--- config.mk ---
export PLATFORM = ihp-sg13g2
export DESIGN_NAME = pipelined_logic_unit
export DESIGN_NICKNAME = d
export VERILOG_FILES = /design/src/rtl/logic_unit_pkg.sv /design/src/rtl/logic_pipe_stage.sv /design/src/rtl/pipelined_logic_unit.sv
export SDC_FILE = /design/constraint.sdc
export NUM_CORES = 1
export LEC_CHECK = 0
export ABC_AREA = 0
export BUFFER_PORTS_ARGS = -buffer_cell sg13g2_buf_2
export CAP_MARGIN = 10
export CORE_MARGIN = 25
export CORE_UTILIZATION = 60
export DETAILED_ROUTE_END_ITERATION = 8
export HOLD_SLACK_MARGIN = 0.1
export PLACE_DENSITY = 0.91
export SLEW_MARGIN = 20
export SYNTH_ARGS = -nofsm -noshare
export SYNTH_HDL_FRONTEND = slang
export SYNTH_HIERARCHICAL = 1
export SYNTH_SLANG_ARGS = --single-unit
--- constraint.sdc ---
create_clock -name clk -period 2.3 [get_ports clk]
set_input_delay 0.23 -clock clk [delete_from_list [all_inputs] [get_ports clk]]
set_output_delay 0.23 -clock clk [all_outputs]
set_load 0.05 [all_outputs]
--- src/rtl/logic_unit_pkg.sv ---
// Shared opcodes and stage payload layout for the pipelined logic unit.
package logic_unit_pkg;

  localparam logic [1:0] OP_AND  = 2'b00;
  localparam logic [1:0] OP_OR   = 2'b01;
  localparam logic [1:0] OP_XOR  = 2'b10;
  localparam logic [1:0] OP_XNOR = 2'b11;

  // Condition flags travel in the two LSBs of the payload: {result, zf, sf}.
  typedef struct packed {
    logic zf;
    logic sf;
  } flags_t;

  localparam int FLAG_BITS = $bits(flags_t);

  function automatic int payload_width(input int width);
    return width + FLAG_BITS;
  endfunction

endpackage

--- src/rtl/logic_pipe_stage.sv ---
// One valid/ready register slice. Ready looks only at the local valid and the
// downstream ready, so an empty slice never blocks the slice behind it.
module logic_pipe_stage #(
  parameter int PW = 8
) (
  input  logic          clk,
  input  logic          rst,
  input  logic          in_valid,
  output logic          in_ready,
  input  logic [PW-1:0] in_data,
  output logic          out_valid,
  input  logic          out_ready,
  output logic [PW-1:0] out_data
);

  logic          valid_q, valid_d;
  logic [PW-1:0] data_q, data_d;

  assign in_ready  = ~valid_q | out_ready;
  assign out_valid = valid_q;
  assign out_data  = data_q;

  // Load a new beat (or a bubble) whenever this slice is free or draining.
  always_comb begin
    valid_d = valid_q;
    data_d  = data_q;
    if (in_ready) begin
      valid_d = in_valid;
      if (in_valid) data_d = in_data;
    end
  end

  // Slice registers; reset discards any beat held here.
  always_ff @(posedge clk or posedge rst) begin
    if (rst) begin
      valid_q <= 1'b0;
      data_q  <= '0;
    end else begin
      valid_q <= valid_d;
      data_q  <= data_d;
    end
  end

endmodule

--- src/rtl/pipelined_logic_unit.sv ---
// Pipelined AND/OR/XOR/XNOR unit with zero/sign flags and valid/ready on both
// sides. Stage 0 computes; the remaining stages only carry the payload.
module pipelined_logic_unit
  import logic_unit_pkg::*;
#(
  parameter int WIDTH  = 64,
  parameter int STAGES = 2
) (
  input  logic             clk,
  input  logic             rst,
  input  logic             in_valid,
  output logic             in_ready,
  input  logic [1:0]       op,
  input  logic [WIDTH-1:0] a,
  input  logic [WIDTH-1:0] b,
  output logic             out_valid,
  input  logic             out_ready,
  output logic [WIDTH-1:0] result,
  output logic             zf,
  output logic             sf,
  output logic [2:0]       occupancy
);

  localparam int PW = payload_width(WIDTH);

  if (STAGES < 1 || STAGES > 4) begin : g_bad_stages
    $fatal(1, "pipelined_logic_unit: STAGES=%0d outside 1..4", STAGES);
  end

  logic [WIDTH-1:0] res_c;
  flags_t           flags_c;

  logic          stage_valid [0:STAGES];
  logic          stage_ready [0:STAGES];
  logic [PW-1:0] stage_data  [0:STAGES];

  logic       push, pop;
  logic [2:0] occ_q, occ_d;

  // Stage-0 compute: opcode select plus flags from the full-width result.
  always_comb begin
    case (op)
      OP_AND:  res_c = a & b;
      OP_OR:   res_c = a | b;
      OP_XOR:  res_c = a ^ b;
      default: res_c = ~(a ^ b);
    endcase
    flags_c.zf = ~|res_c;
    flags_c.sf = res_c[WIDTH-1];
  end

  assign stage_valid[0]      = in_valid;
  assign stage_data[0]       = {res_c, flags_c};
  assign stage_ready[STAGES] = out_ready;

  for (genvar i = 0; i < STAGES; i++) begin : g_stage
    logic_pipe_stage #(.PW(PW)) u_stage (
      .clk       (clk),
      .rst       (rst),
      .in_valid  (stage_valid[i]),
      .in_ready  (stage_ready[i]),
      .in_data   (stage_data[i]),
      .out_valid (stage_valid[i+1]),
      .out_ready (stage_ready[i+1]),
      .out_data  (stage_data[i+1])
    );
  end

  assign in_ready                = stage_ready[0];
  assign out_valid               = stage_valid[STAGES];
  assign {result, zf, sf}        = stage_data[STAGES];

  assign push = in_valid & in_ready;
  assign pop  = out_valid & out_ready;

  // Occupancy tracks beats in flight; a same-cycle push and pop cancel.
  always_comb begin
    occ_d = occ_q;
    if (push & ~pop)      occ_d = occ_q + 3'd1;
    else if (pop & ~push) occ_d = occ_q - 3'd1;
  end

  // Occupancy register.
  always_ff @(posedge clk or posedge rst) begin
    if (rst) occ_q <= 3'd0;
    else     occ_q <= occ_d;
  end

  assign occupancy = occ_q;

endmodule
# After elaboration in Yosys (flattened, before gate mapping)

Cells that the tools add are included.

Bits in registers: 137
Input bits: 134
Output and inout bits: 71
Logic and storage cells: 32

$add $sub $neg: 2
Equality and inequality tests: 2
Multiplexer cells: 3
Bitwise operators: 14
Reduce and logical (&&, ||, !) cells: 6

Operator list:

| operator              | number |
|---|---|
| $pmux W64 S3          | 1 |
| $and A64 B64 Y64      | 1 |
| $not A64 Y64          | 1 |
| $or A64 B64 Y64       | 1 |
| $reduce_or A64 Y1     | 1 |
| $xor A64 B64 Y64      | 1 |
| $mux W3               | 2 |
| $and A1 B1 Y1         | 4 |
| $not A1 Y1            | 4 |
| $reduce_and A2 Y1     | 2 |
| $add A3 B1 Y3 const B | 1 |
| $sub A3 B1 Y3 const B | 1 |
| $eq A2 B1 Y1 const B  | 1 |
| $eq A2 B2 Y1 const B  | 1 |
| $logic_not A2 Y1      | 1 |
| $or A1 B1 Y1          | 2 |
| $reduce_bool A2 Y1    | 1 |
| $logic_not A1 Y1      | 1 |

# Depth between registers and ports, before layout

Gate-level depths: netlist of run 1.

Depth in word-level cells: 8
Mapped depth: 10

# Modules after synthesis

Netlist of run 1, hierarchy kept.

Modules (own cells, without submodules):

| module               | times used | cells an instance | area each (sq um) | seq. area each (sq um) |
|---|---|---|---|---|
| pipelined_logic_unit | 1          | 1,081             | 10,650.0          | 147.0 |
| logic_pipe_stage     | 2          | 144               | 4,655.8           | 3,282.2 |

# Worst setup path before layout of run 1

OpenSTA, ideal clock, no wires.

Path type: input -> register
Start point: input port op[1]
End point: register g_stage[0].u_stage.data_q[1]
Arrival: 1,237 ps
Data required time: 2,182 ps
Path slack: 945 ps
Stages on the path: 10
Buffers on the path: 3
Path through: buf_16 -> and2_2 -> buf_8 -> buf_4 -> and4_1 -> nor4_1 -> a22oi_1 -> nand4_1 -> nor4_2 -> mux2_1

RTL lines:

| what                   | RTL line                   | text |
|---|---|---|
| start: declaration     | pipelined_logic_unit.sv:13 | `input logic [1:0] op,` |
| end signal: assignment | logic_pipe_stage.sv:40     | `data_q <= data_d;` |
| end: declaration       | logic_pipe_stage.sv:17     | `logic [PW-1:0] data_q, data_d;` |

==> results_dict.tcl, run 1 <==
set metrics [dict create \
    status "finished, violations left" \
    violations "fanout limit" \
    ys_types 33 \
    crit_family "simple AND/OR/NAND/NOR gates" \
    mostFrequentLayoutCells "o21ai_1, buf_2, buf_1, dfrbpq_1, mux2_1" \
    wl_per_cell_um 29.6 \
    final_antenna_net_count 0 \
    crit_top_cell "buf_1" \
    drive_above_1_share 0.164 \
    dr.max_layer_used "Metal5" \
    rows 47 \
    crit_start "op[1]" \
    cts_tree "built" \
    leakagePower_nw 756 \
    cpPeakStageDelay_ns 0.20 \
    fmax_mhz 646 \
    layout_min_cycle_time_ns 1.55 \
    synth-seq-cells 137 \
    worstPathCellList "buf_2, buf_1, and2_2, buf_1, buf_1, and4_1, nor4_1, a22oi_1, nand4_1, nor4_2, mux2_1" \
    p_clk_frac 0.315 \
    maxCapViolCount 0 \
    drc 0 \
    gp_congestion 0.553 \
    power_density_mw_per_mm2 414 \
    mappedNetlistArea_mm2 0.0200 \
    wl_mm 48.4 \
    slew_violations 0 \
    final_nets 1765 \
    fp.dieH_um 232 \
    dieArea_mm2 0.0540 \
    cts.clk_slew.worst_paths_ns 0.03 \
    worstPathMaxFanout 8 \
    layout_commonest_cell "o21ai_1" \
    syn_inst 1369 \
    vias 11200 \
    diodes 0 \
    clockRootBuffer "buf_8" \
    clk-insertion-delay-late_ns 0.37 \
    antenna_found_initial 0 \
    dr_wl_metal3_mm 20.6 \
    die_x_um 232 \
    numCtsBuffers 49 \
    core_mm2 0.0323 \
    finalSetupTns_ns 0 \
    grt_pass1_wl_mm 74.0 \
    clock-skew-final_ns 0.00658 \
    path_class "in -> reg" \
    power_mw 9.46 \
    grt-ovfl-total 0 \
    cp-start-kind "primary input" \
    dp_hpwl_mm 38.9 \
    taps 0 \
    endpoint_kind "flip-flop" \
    final.fill_count 1478 \
    avgSynthCellArea_um2 14.6 \
    critPathSlowestCell "nand4_1" \
    critPathRequiredTime_ns 2.56 \
    seq_area_frac_synth 0.336 \
    first_global_vias 10700 \
    routed_via_density 6.83 \
    rsz0062_at_grt "no" \
    post-place-ws_ns 0.389 \
    r2r_start "g_stage[1].u_stage/out_valid$_DFFE_PP0P_" \
    synth_warnings 5 \
    finalSetupViolCount 0 \
    syn_nets 1503 \
    wl_metal2_mm 23.9 \
    cts_buffer_depth 3 \
    cts_sinks 137 \
    start_util 0.618 \
    crit_buf_inv 4 \
    hold_violations 0 \
    crit_cells 11 \
    wl_metal4_mm 3.88 \
    min_period_over_period 0.673 \
    drv_fanout 1 \
    p_seq_frac 0.448 \
    slew_headroom 0.880 \
    layout_setup_ws_ns 0.752 \
    grt_usage 0.116 \
    drtPass1Iterations 5 \
    syn_to_final_growth_pct 14.5 \
    r2r_cells 6 \
    io-pin-count 205 \
    ys.flop_type "dfrbpq_1" \
    crit_arrival_ns 1.80 \
    min-delay-path-class "in -> async" \
    p_sw_frac 0.271 \
    worstMarginPinSlew_ns 0.300 \
    ir_drop_v 0.00777 \
    grt_max_degree 17 \
    combPwrFrac 0.237 \
    htreeDepth 5 \
    drt_iter0_markers 1023 \
    port_buffers 204 \
    cts_setup_buffers 0 \
    post-route-util 0.707 \
    p_switching_mw 2.57 \
    internal-power_mw 6.90 \
]
## flip-flops by register name, indices dropped and copies added (netlist names)
| name | flops |
|---|---|
| g_stage.u_stage/out_valid | 2 |
| occupancy | 3 |
| g_stage.u_stage/out_data | 132 |
## area by class of cell
| class | instances | area (um2) | share of cell area |
|---|---|---|---|
| Clock inverter | 9 | 49.0 | 0.00214 |
| Inverter | 66 | 363 | 0.0159 |
| Timing Repair Buffer | 391 | 3240 | 0.142 |
| Sequential cell | 137 | 6710 | 0.294 |
| Clock buffer | 49 | 1500 | 0.0658 |
| Multi-Input combinational cell | 986 | 11000 | 0.481 |
## worst register-to-register path, stage delays in order, from the launching register on
cell and delay (ns):
dfrbpq_1 0.20, nand2b_2 0.08, nand2b_2 0.15, nand2_2 0.10, buf_1 0.23, buf_1 0.28
mux2_1 0.22
## cells by family (layout without fill, tap and decap cells)
| group | Yosys count | count (layout) | synth area share |
|---|---|---|---|
| simple gates | 446 | 446 | 0.215 |
| compound gates | 341 | 341 | 0.167 |
| buf+inv | 246 | 515 | 0.114 |
| flops | 137 | 137 | 0.336 |
| mux | 132 | 132 | 0.120 |
| xor+xnor | 67 | 67 | 0.0487 |
## through the flow
step                std cells  cell area (um2)  hold WS [ns]
floorplan                1369            20000         0.293
global placement         1578            21300         0.276
detailed placement       1578            21300         0.277
CTS                      1638            22800         0.106
global route             1638            22800         0.103
finish                   1638            22800         0.130
## power groups by stage
stage / registers, mW / logic (mW) / clock network (mW)
2_1_floorplan: 4.83 / 1.00 / 0
6_report: 4.24 / 2.25 / 2.98
5_1_grt: 4.29 / 2.41 / 3.13
4_1_cts: 4.25 / 2.25 / 3.00
3_3_place_gp: 4.24 / 2.19 / 0
3_5_place_dp: 4.26 / 2.24 / 0
## synth_stat cells, drive strengths merged (5+ instances only)
cell	number	area [um2]
a21oi	71	644
a221oi	38	552
a22oi	13	141
and4	54	784
buf	180	1900
dfrbpq	137	6710
inv	66	363
mux2	132	2400
nand2	71	523
nand2b	5	61.7
nor2	107	780
nor3	56	508
nor4	106	1180
o21ai	216	1960
or2	35	318
xnor2	15	218
xor2	52	755
## path summary, 6_finish.rpt
kind	endpoint	slack (ns)
max	g_stage[0].u_stage/out_data[1]$_DFFE_PP0P_	0.75
min	occupancy[2]$_DFFE_PP0P_	0.13
max reg2reg	g_stage[0].u_stage/out_data[25]$_DFFE_PP0P_	0.91
min reg2reg	occupancy[2]$_DFFE_PP0P_	0.28
max in group asynchronous	g_stage[1].u_stage/out_data[58]$_DFFE_PP0P_	1.37
min in group clk	g_stage[0].u_stage/out_data[56]$_DFFE_PP0P_	0.22
## per-layer routing
metal   track usage  vias to the layer above
Metal4       0.0152                        6
Metal5            0                        -
Metal2        0.288                     5080
Metal1            -                     5515
Metal3        0.175                      590
## what timing repair did
item                      in CTS  in global routing
resized for setup              0                  0
hold buffers                   2                  0
hold endpoints to repair       2                  0
Power figures use the tool's default switching activity.
==> inputs of run 2 (changes only) <==
Settings changed: ABC_AREA 0 to 1, CORE_UTILIZATION 60 to 57, PLACE_DENSITY 0.91 to 0.88.
Clock period 2.3 ns to 1.5 ns, I/O delays scaled along.
==> run 2 against run 1 <==
The run still ends with fanout limit unresolved. Clock power rose by 51%. Global-route usage fell by 0.65 points. Count of clock-buffer cells in the layout did not move. Setup slack got worse by 0.63 ns. Largest cell class unchanged. Critical path depth fell by 5.
==> results_dict.tcl, run 2 <==
set metrics [dict create \
    status "finished, violations left" \
    violations "fanout limit" \
    ir_drop_v 0.0326 \
    ys_types 25 \
    crit_family "buffers and inverters" \
    start_util 0.586 \
    cpPeakStageDelay_ns 0.20 \
    synth.area.top_cells "dfrbpq_1, nand2_1, nand3_1" \
    crit_buf_inv 4 \
    io-pin-count 205 \
    finalSetupViolCount 0 \
    diodes 0 \
    wl_per_cell_um 24.4 \
    dp_hpwl_mm 34.4 \
    critPathSlowestCell "dfrbpq_1" \
    final_nets 1855 \
    path_class "reg -> out" \
    dieArea_mm2 0.0502 \
    clock-skew-final_ns 0.0141 \
    cts_setup_buffers 0 \
    design_area_mm2 0.0209 \
    clk-insertion-delay-late_ns 0.38 \
    grt-ovfl-total 0 \
    cts_sinks 137 \
    maxCapViolCount 0 \
    hold_violations 0 \
    port_buffers 204 \
    mappedNetlistArea_mm2 0.0173 \
    finalSetupTns_ns 0 \
    grt_max_degree 17 \
    numCtsBuffers 49 \
    fmax_mhz 724 \
    drv_fanout 1 \
    vias 10000 \
    mostFrequentLayoutCells "nand2_1, nand3_1, buf_2, inv_1, dfrbpq_1" \
    antenna_found_initial 0 \
    synth_warnings 5 \
    min-delay-path-class "in -> reg" \
    crit_arrival_ns 1.23 \
    die_x_um 224 \
    layout_setup_ws_ns 0.119 \
    syn_inst 1382 \
    rows 45 \
    cts_buffer_depth 3 \
    endpoint_kind "output pin" \
    cp-start-kind "flip-flop" \
    first_global_vias 9738 \
    slew_violations 0 \
    power_density_mw_per_mm2 682 \
    synth_top_area_share 0.388 \
    final.fill_count 1407 \
    cts_tree "built" \
    drtPass1Iterations 5 \
    rsz0062_at_grt "no" \
    seq_area_frac_synth 0.388 \
    routed_via_density 5.80 \
    fin_hold_ws_ns 0.156 \
    gp_congestion 0.575 \
    htreeDepth 5 \
    wl_mm 42.2 \
    core_mm2 0.0295 \
    grt_usage 0.110 \
    drt_iter0_markers 595 \
    fp.dieH_um 224 \
    synth_top_cell_by_area "dfrbpq_1" \
    grt_pass1_wl_mm 65.2 \
    ys.flop_type "dfrbpq_1" \
    synth_most_common_cell "nand2_1" \
    synth-seq-cells 137 \
    layout_commonest_cell "nand2_1" \
    synthTopCellsByCount "nand2_1, nand3_1, inv_1, dfrbpq_1, nor2_1" \
    slew_headroom 0.909 \
    worstPathMaxFanout 8 \
    crit_top_cell "buf_2" \
    taps 0 \
    critPathRequiredTime_ns 1.35 \
    syn_nets 1516 \
    placed_area_mm2 0.0193 \
    drc 0 \
    min_period_over_period 0.921 \
    worstPathCellList "nand2_1, inv_1, nand2_2, buf_2, buf_2, buf_4" \
    avgSynthCellArea_um2 12.5 \
    syn_to_final_growth_pct 20.8 \
    worstMarginPinSlew_ns 0.228 \
    largest_reg_flops 132 \
    layout_min_cycle_time_ns 1.38 \
    post-place-ws_ns -0.0219 \
    leakagePower_nw 688 \
    drive_above_1_share 0.194 \
    cts.clk_slew.worst_paths_ns 0.03 \
    clockRootBuffer "buf_8" \
    final_antenna_net_count 0 \
]
==> run 2: changes by cell type in the layout (fill, tap and decap cells not counted), moves of 55 or more <==
cell | before | now
nor4_1 | 104 | 0
inv_1 | 73 | 146
nand2_1 | 69 | 502
buf_1 | 180 | 121
nor3_1 | 56 | 1
nand3_1 | 1 | 227
mux2_1 | 132 | 0
o21ai_1 | 216 | 34
==> run 2: final timing paths <==
path / from / end / slack, ns / depth (start not counted)
worst max register to register: g_stage[1].u_stage/out_valid$_DFFE_PP0P_ / g_stage[1].u_stage/out_data[58]$_DFFE_PP0P_ / 0.19 / 7
max in group asynchronous: rst / g_stage[1].u_stage/out_data[32]$_DFFE_PP0P_ / 0.55 / 5
min in group asynchronous: rst / occupancy[1]$_DFFE_PP0P_ / 0.47 / 3
worst min register to register: g_stage[1].u_stage/out_data[17]$_DFFE_PP0P_ / g_stage[1].u_stage/out_data[17]$_DFFE_PP0P_ / 0.28 / 2
worst min-delay path: out_ready / occupancy[0]$_DFFE_PP0P_ / 0.16 / 5
worst max-delay path: g_stage[1].u_stage/out_valid$_DFFE_PP0P_ / in_ready / 0.12 / 6
==> run 2: layer usage <==
layer   part of all wire  track usage  routed length (um)
Metal2              0.50        0.272               21100
Metal3              0.44        0.173               18700
Metal4             0.058      0.00532                2430
Metal5           0.00083            0                  35
==> run 2: worst reg2reg max path: cells and delay by family (launching register included) <==
kind | cells | stage delay [ns]
buf+inv | 4 | 0.71
flops | 1 | 0.19
simple gates | 3 | 0.30
==> run 2: stage by stage <==
step                      utilization  cells  power (mW)
final                           0.708   1728        14.2
after global routing            0.708   1728        14.8
after CTS                       0.708   1728        14.3
after detailed placement        0.655   1669        9.74
after global placement          0.655   1669        9.64
after floorplan                     -   1382        8.64
==> run 2: power breakdown <==
part	switching [mW]	internal (mW)
logic	2.26	1.06
registers	0.323	6.10
clock network	1.33	3.18
==> run 2: cells by family (layout without fill, tap and decap cells) <==
family | Yosys count | after routing | share of synthesized area
simple gates | 924 | 924 | 0.434
buf+inv | 221 | 567 | 0.121
flops | 137 | 137 | 0.388
compound gates | 88 | 88 | 0.0468
xor+xnor | 12 | 12 | 0.0101
==> run 2: repair_timing <==
item,CTS,global route
endpoints found under the setup margin,1,1
pin swaps,0,0
resized for setup,1,1
hold buffers,1,0
endpoints found under the hold margin,5,0
==> run 2: layout make-up <==
cell class                      instances  area [um2]  area share
Clock inverter                          9        49.0     0.00235
Clock buffer                           49        1500      0.0720
Sequential cell                       137        6710       0.321
Timing Repair Buffer                  367        3310       0.159
Multi-Input combinational cell       1024        8480       0.406
Inverter                              142         824      0.0395
==> inputs of run 3 (changes only) <==
Settings changed: GPL_TIMING_DRIVEN from default to 0.
==> run 3 against run 2 <==
The run still ends with fanout limit unresolved. Clock skew is 0.0018 ns higher. Final cell count is 0.75% higher. Combinational power is 4% higher. Total power is 0.93% higher. Largest cell class unchanged. Highest routed layer unchanged.
==> results_dict.tcl, run 3 (synthesis results as in run 2) <==
set metrics [dict create \
    clk-insertion-delay-late_ns 0.38 \
    leakagePower_nw 662 \
    cts_buffer_depth 3 \
    instances_no_fill 1741 \
    status "finished, violations left" \
    r2r_start "g_stage[1].u_stage/out_valid$_DFFE_PP0P_" \
    largest_reg_flops 132 \
    drv_fanout 1 \
    grt_pass1_wl_mm 70.2 \
    grt_max_degree 17 \
    design_area_mm2 0.0215 \
    final_antenna_net_count 0 \
    layout_commonest_cell "nand2_1" \
    internal-power_mw 10.4 \
    start_util 0.586 \
    holdCritStartpoint "in_valid" \
    drt_iter0_markers 688 \
    p_sw_frac 0.275 \
    slew_violations 0 \
    p_clk_frac 0.314 \
    wl_mm 47.1 \
    routed_via_density 5.96 \
    crit_top_cell "nor2_2" \
    first_global_vias 9855 \
    ir_drop_v 0.0162 \
    antenna_found_initial 0 \
    clock-skew-final_ns 0.0159 \
    taps 0 \
    gp_congestion 0.574 \
    drive_above_1_share 0.211 \
    dieArea_mm2 0.0502 \
    die_x_um 224 \
    grt_usage 0.122 \
    syn_to_final_growth_pct 24.4 \
    final_nets 1868 \
    p_switching_mw 3.95 \
    cpPeakStageDelay_ns 0.18 \
    finalSetupViolCount 0 \
    vias 10400 \
    drc 0 \
    drtPass1Iterations 4 \
    placed_area_mm2 0.0198 \
    rsz0062_at_grt "no" \
    worstPathCellList "buf_16, buf_4, nor2_2, buf_8, buf_1, nand3b_1, nand3_1, nor2_1, nand2_1, nor2_2, nand2_2, nor2_2, nand2_2, nor2_2, nand3_1, nand2_1" \
    slew_headroom 0.891 \
    crit_arrival_ns 1.69 \
    cts.clk_slew.worst_paths_ns 0.03 \
    placed_cells 1681 \
    core_mm2 0.0295 \
    min-delay-path-class "in -> reg" \
    clockRootBuffer "buf_8" \
    hold_violations 0 \
    fmax_mhz 697 \
    power_mw 14.4 \
    crit_start "op[0]" \
    cp-start-kind "primary input" \
    wl_per_cell_um 27.1 \
    htreeDepth 5 \
    combPwrFrac 0.240 \
    crit_buf_inv 4 \
    fp.dieH_um 224 \
    rows 45 \
    numCtsBuffers 49 \
    cts_tree "built" \
    crit_family "simple AND/OR/NAND/NOR gates" \
    io-pin-count 205 \
    maxCapViolCount 0 \
    power_density_mw_per_mm2 669 \
    endpoint_kind "flip-flop" \
    port_buffers 202 \
    worstPathMaxFanout 8 \
    min_period_over_period 0.956 \
    dp_hpwl_mm 38.4 \
    p_seq_frac 0.446 \
    critPathSlowestCell "nand3_1" \
    critPathRequiredTime_ns 1.75 \
    path_class "in -> reg" \
    cts_sinks 137 \
    diodes 0 \
    grt-ovfl-total 0 \
    layout_min_cycle_time_ns 1.43 \
    mostFrequentLayoutCells "nand2_1, buf_2, nand3_1, inv_1, dfrbpq_1" \
    worstMarginPinSlew_ns 0.273 \
    violations "fanout limit" \
]
## run 3: power groups by stage
stage | Clock (mW) | Sequential (mW) | Combinational (mW)
finish | 4.51 | 6.41 | 3.45
global route | 4.73 | 6.48 | 3.72
CTS | 4.53 | 6.42 | 3.45
detailed placement | 0 | 6.44 | 3.41
global placement | 0 | 6.42 | 3.22
floorplan | 0 | 7.32 | 1.32
## run 3: final cells by class
cell class | instances | area [um2]
multi-input combinational | 1024 | 8480
fill | 1384 | 7990
sequential | 137 | 6710
timing repair buffer | 302 | 2640
clock buffer | 49 | 1500
buffer | 78 | 1280
inverter | 142 | 824
clock inverter | 9 | 49.0
## run 3: per-layer routing
layer	track usage	up-vias	wire [um]
Metal4	0.0174	13	4130
Metal1	-	5166	-
Metal5	0	-	102
Metal3	0.184	516	20000
Metal2	0.300	4676	22900
## run 3: path summary, 6_finish.rpt
kind | to | slack, ns | cells past startpoint
worst min register to register | g_stage[0].u_stage/out_data[25]$_DFFE_PP0P_ | 0.28 | 2
worst max register to register | g_stage[0].u_stage/out_data[40]$_DFFE_PP0P_ | 0.07 | 11
max in group asynchronous | g_stage[0].u_stage/out_data[58]$_DFFE_PP0P_ | 0.22 | 6
worst min-delay path | occupancy[1]$_DFFE_PP0P_ | 0.12 | 4
min in group asynchronous | occupancy[0]$_DFFE_PP0P_ | 0.46 | 3
worst max-delay path | g_stage[0].u_stage/out_data[1]$_DFFE_PP0P_ | 0.07 | 16
## run 3: worst reg2reg max path, stage by stage (launching register included)
cell and delay, ns:
dfrbpq_1 0.19, nand2_1 0.06, buf_4 0.14, inv_1 0.05, nand2_1 0.04, buf_4 0.13
buf_8 0.09, buf_2 0.12, buf_2 0.12, buf_1 0.17, nand3_1 0.16, nand2_1 0.06
## run 3: per-stage QoR
| step | hold slack, ns | TNS [ns] | setup WS, ns | utilization |
|---|---|---|---|---|
| CTS | 0.101 | 0 | 0.0150 | 0.728 |
| detailed placement | 0.277 | -21.60 | -0.912 | 0.672 |
| global placement | 0.275 | -0.0848 | -0.0527 | 0.649 |
| finish | 0.117 | 0 | 0.0653 | 0.729 |
| global route | 0.120 | 0 | 0.00260 | 0.729 |
| floorplan | 0.265 | -0.00596 | -0.00596 | - |
## run 3: what timing repair did
item	in CTS	in global routing
gates cloned	0	0
endpoints found under the hold margin	3	0
gates resized for setup	15	11
setup endpoints to repair	50	2
setup buffers	1	1
pin swaps	0	1
hold buffers	1	0
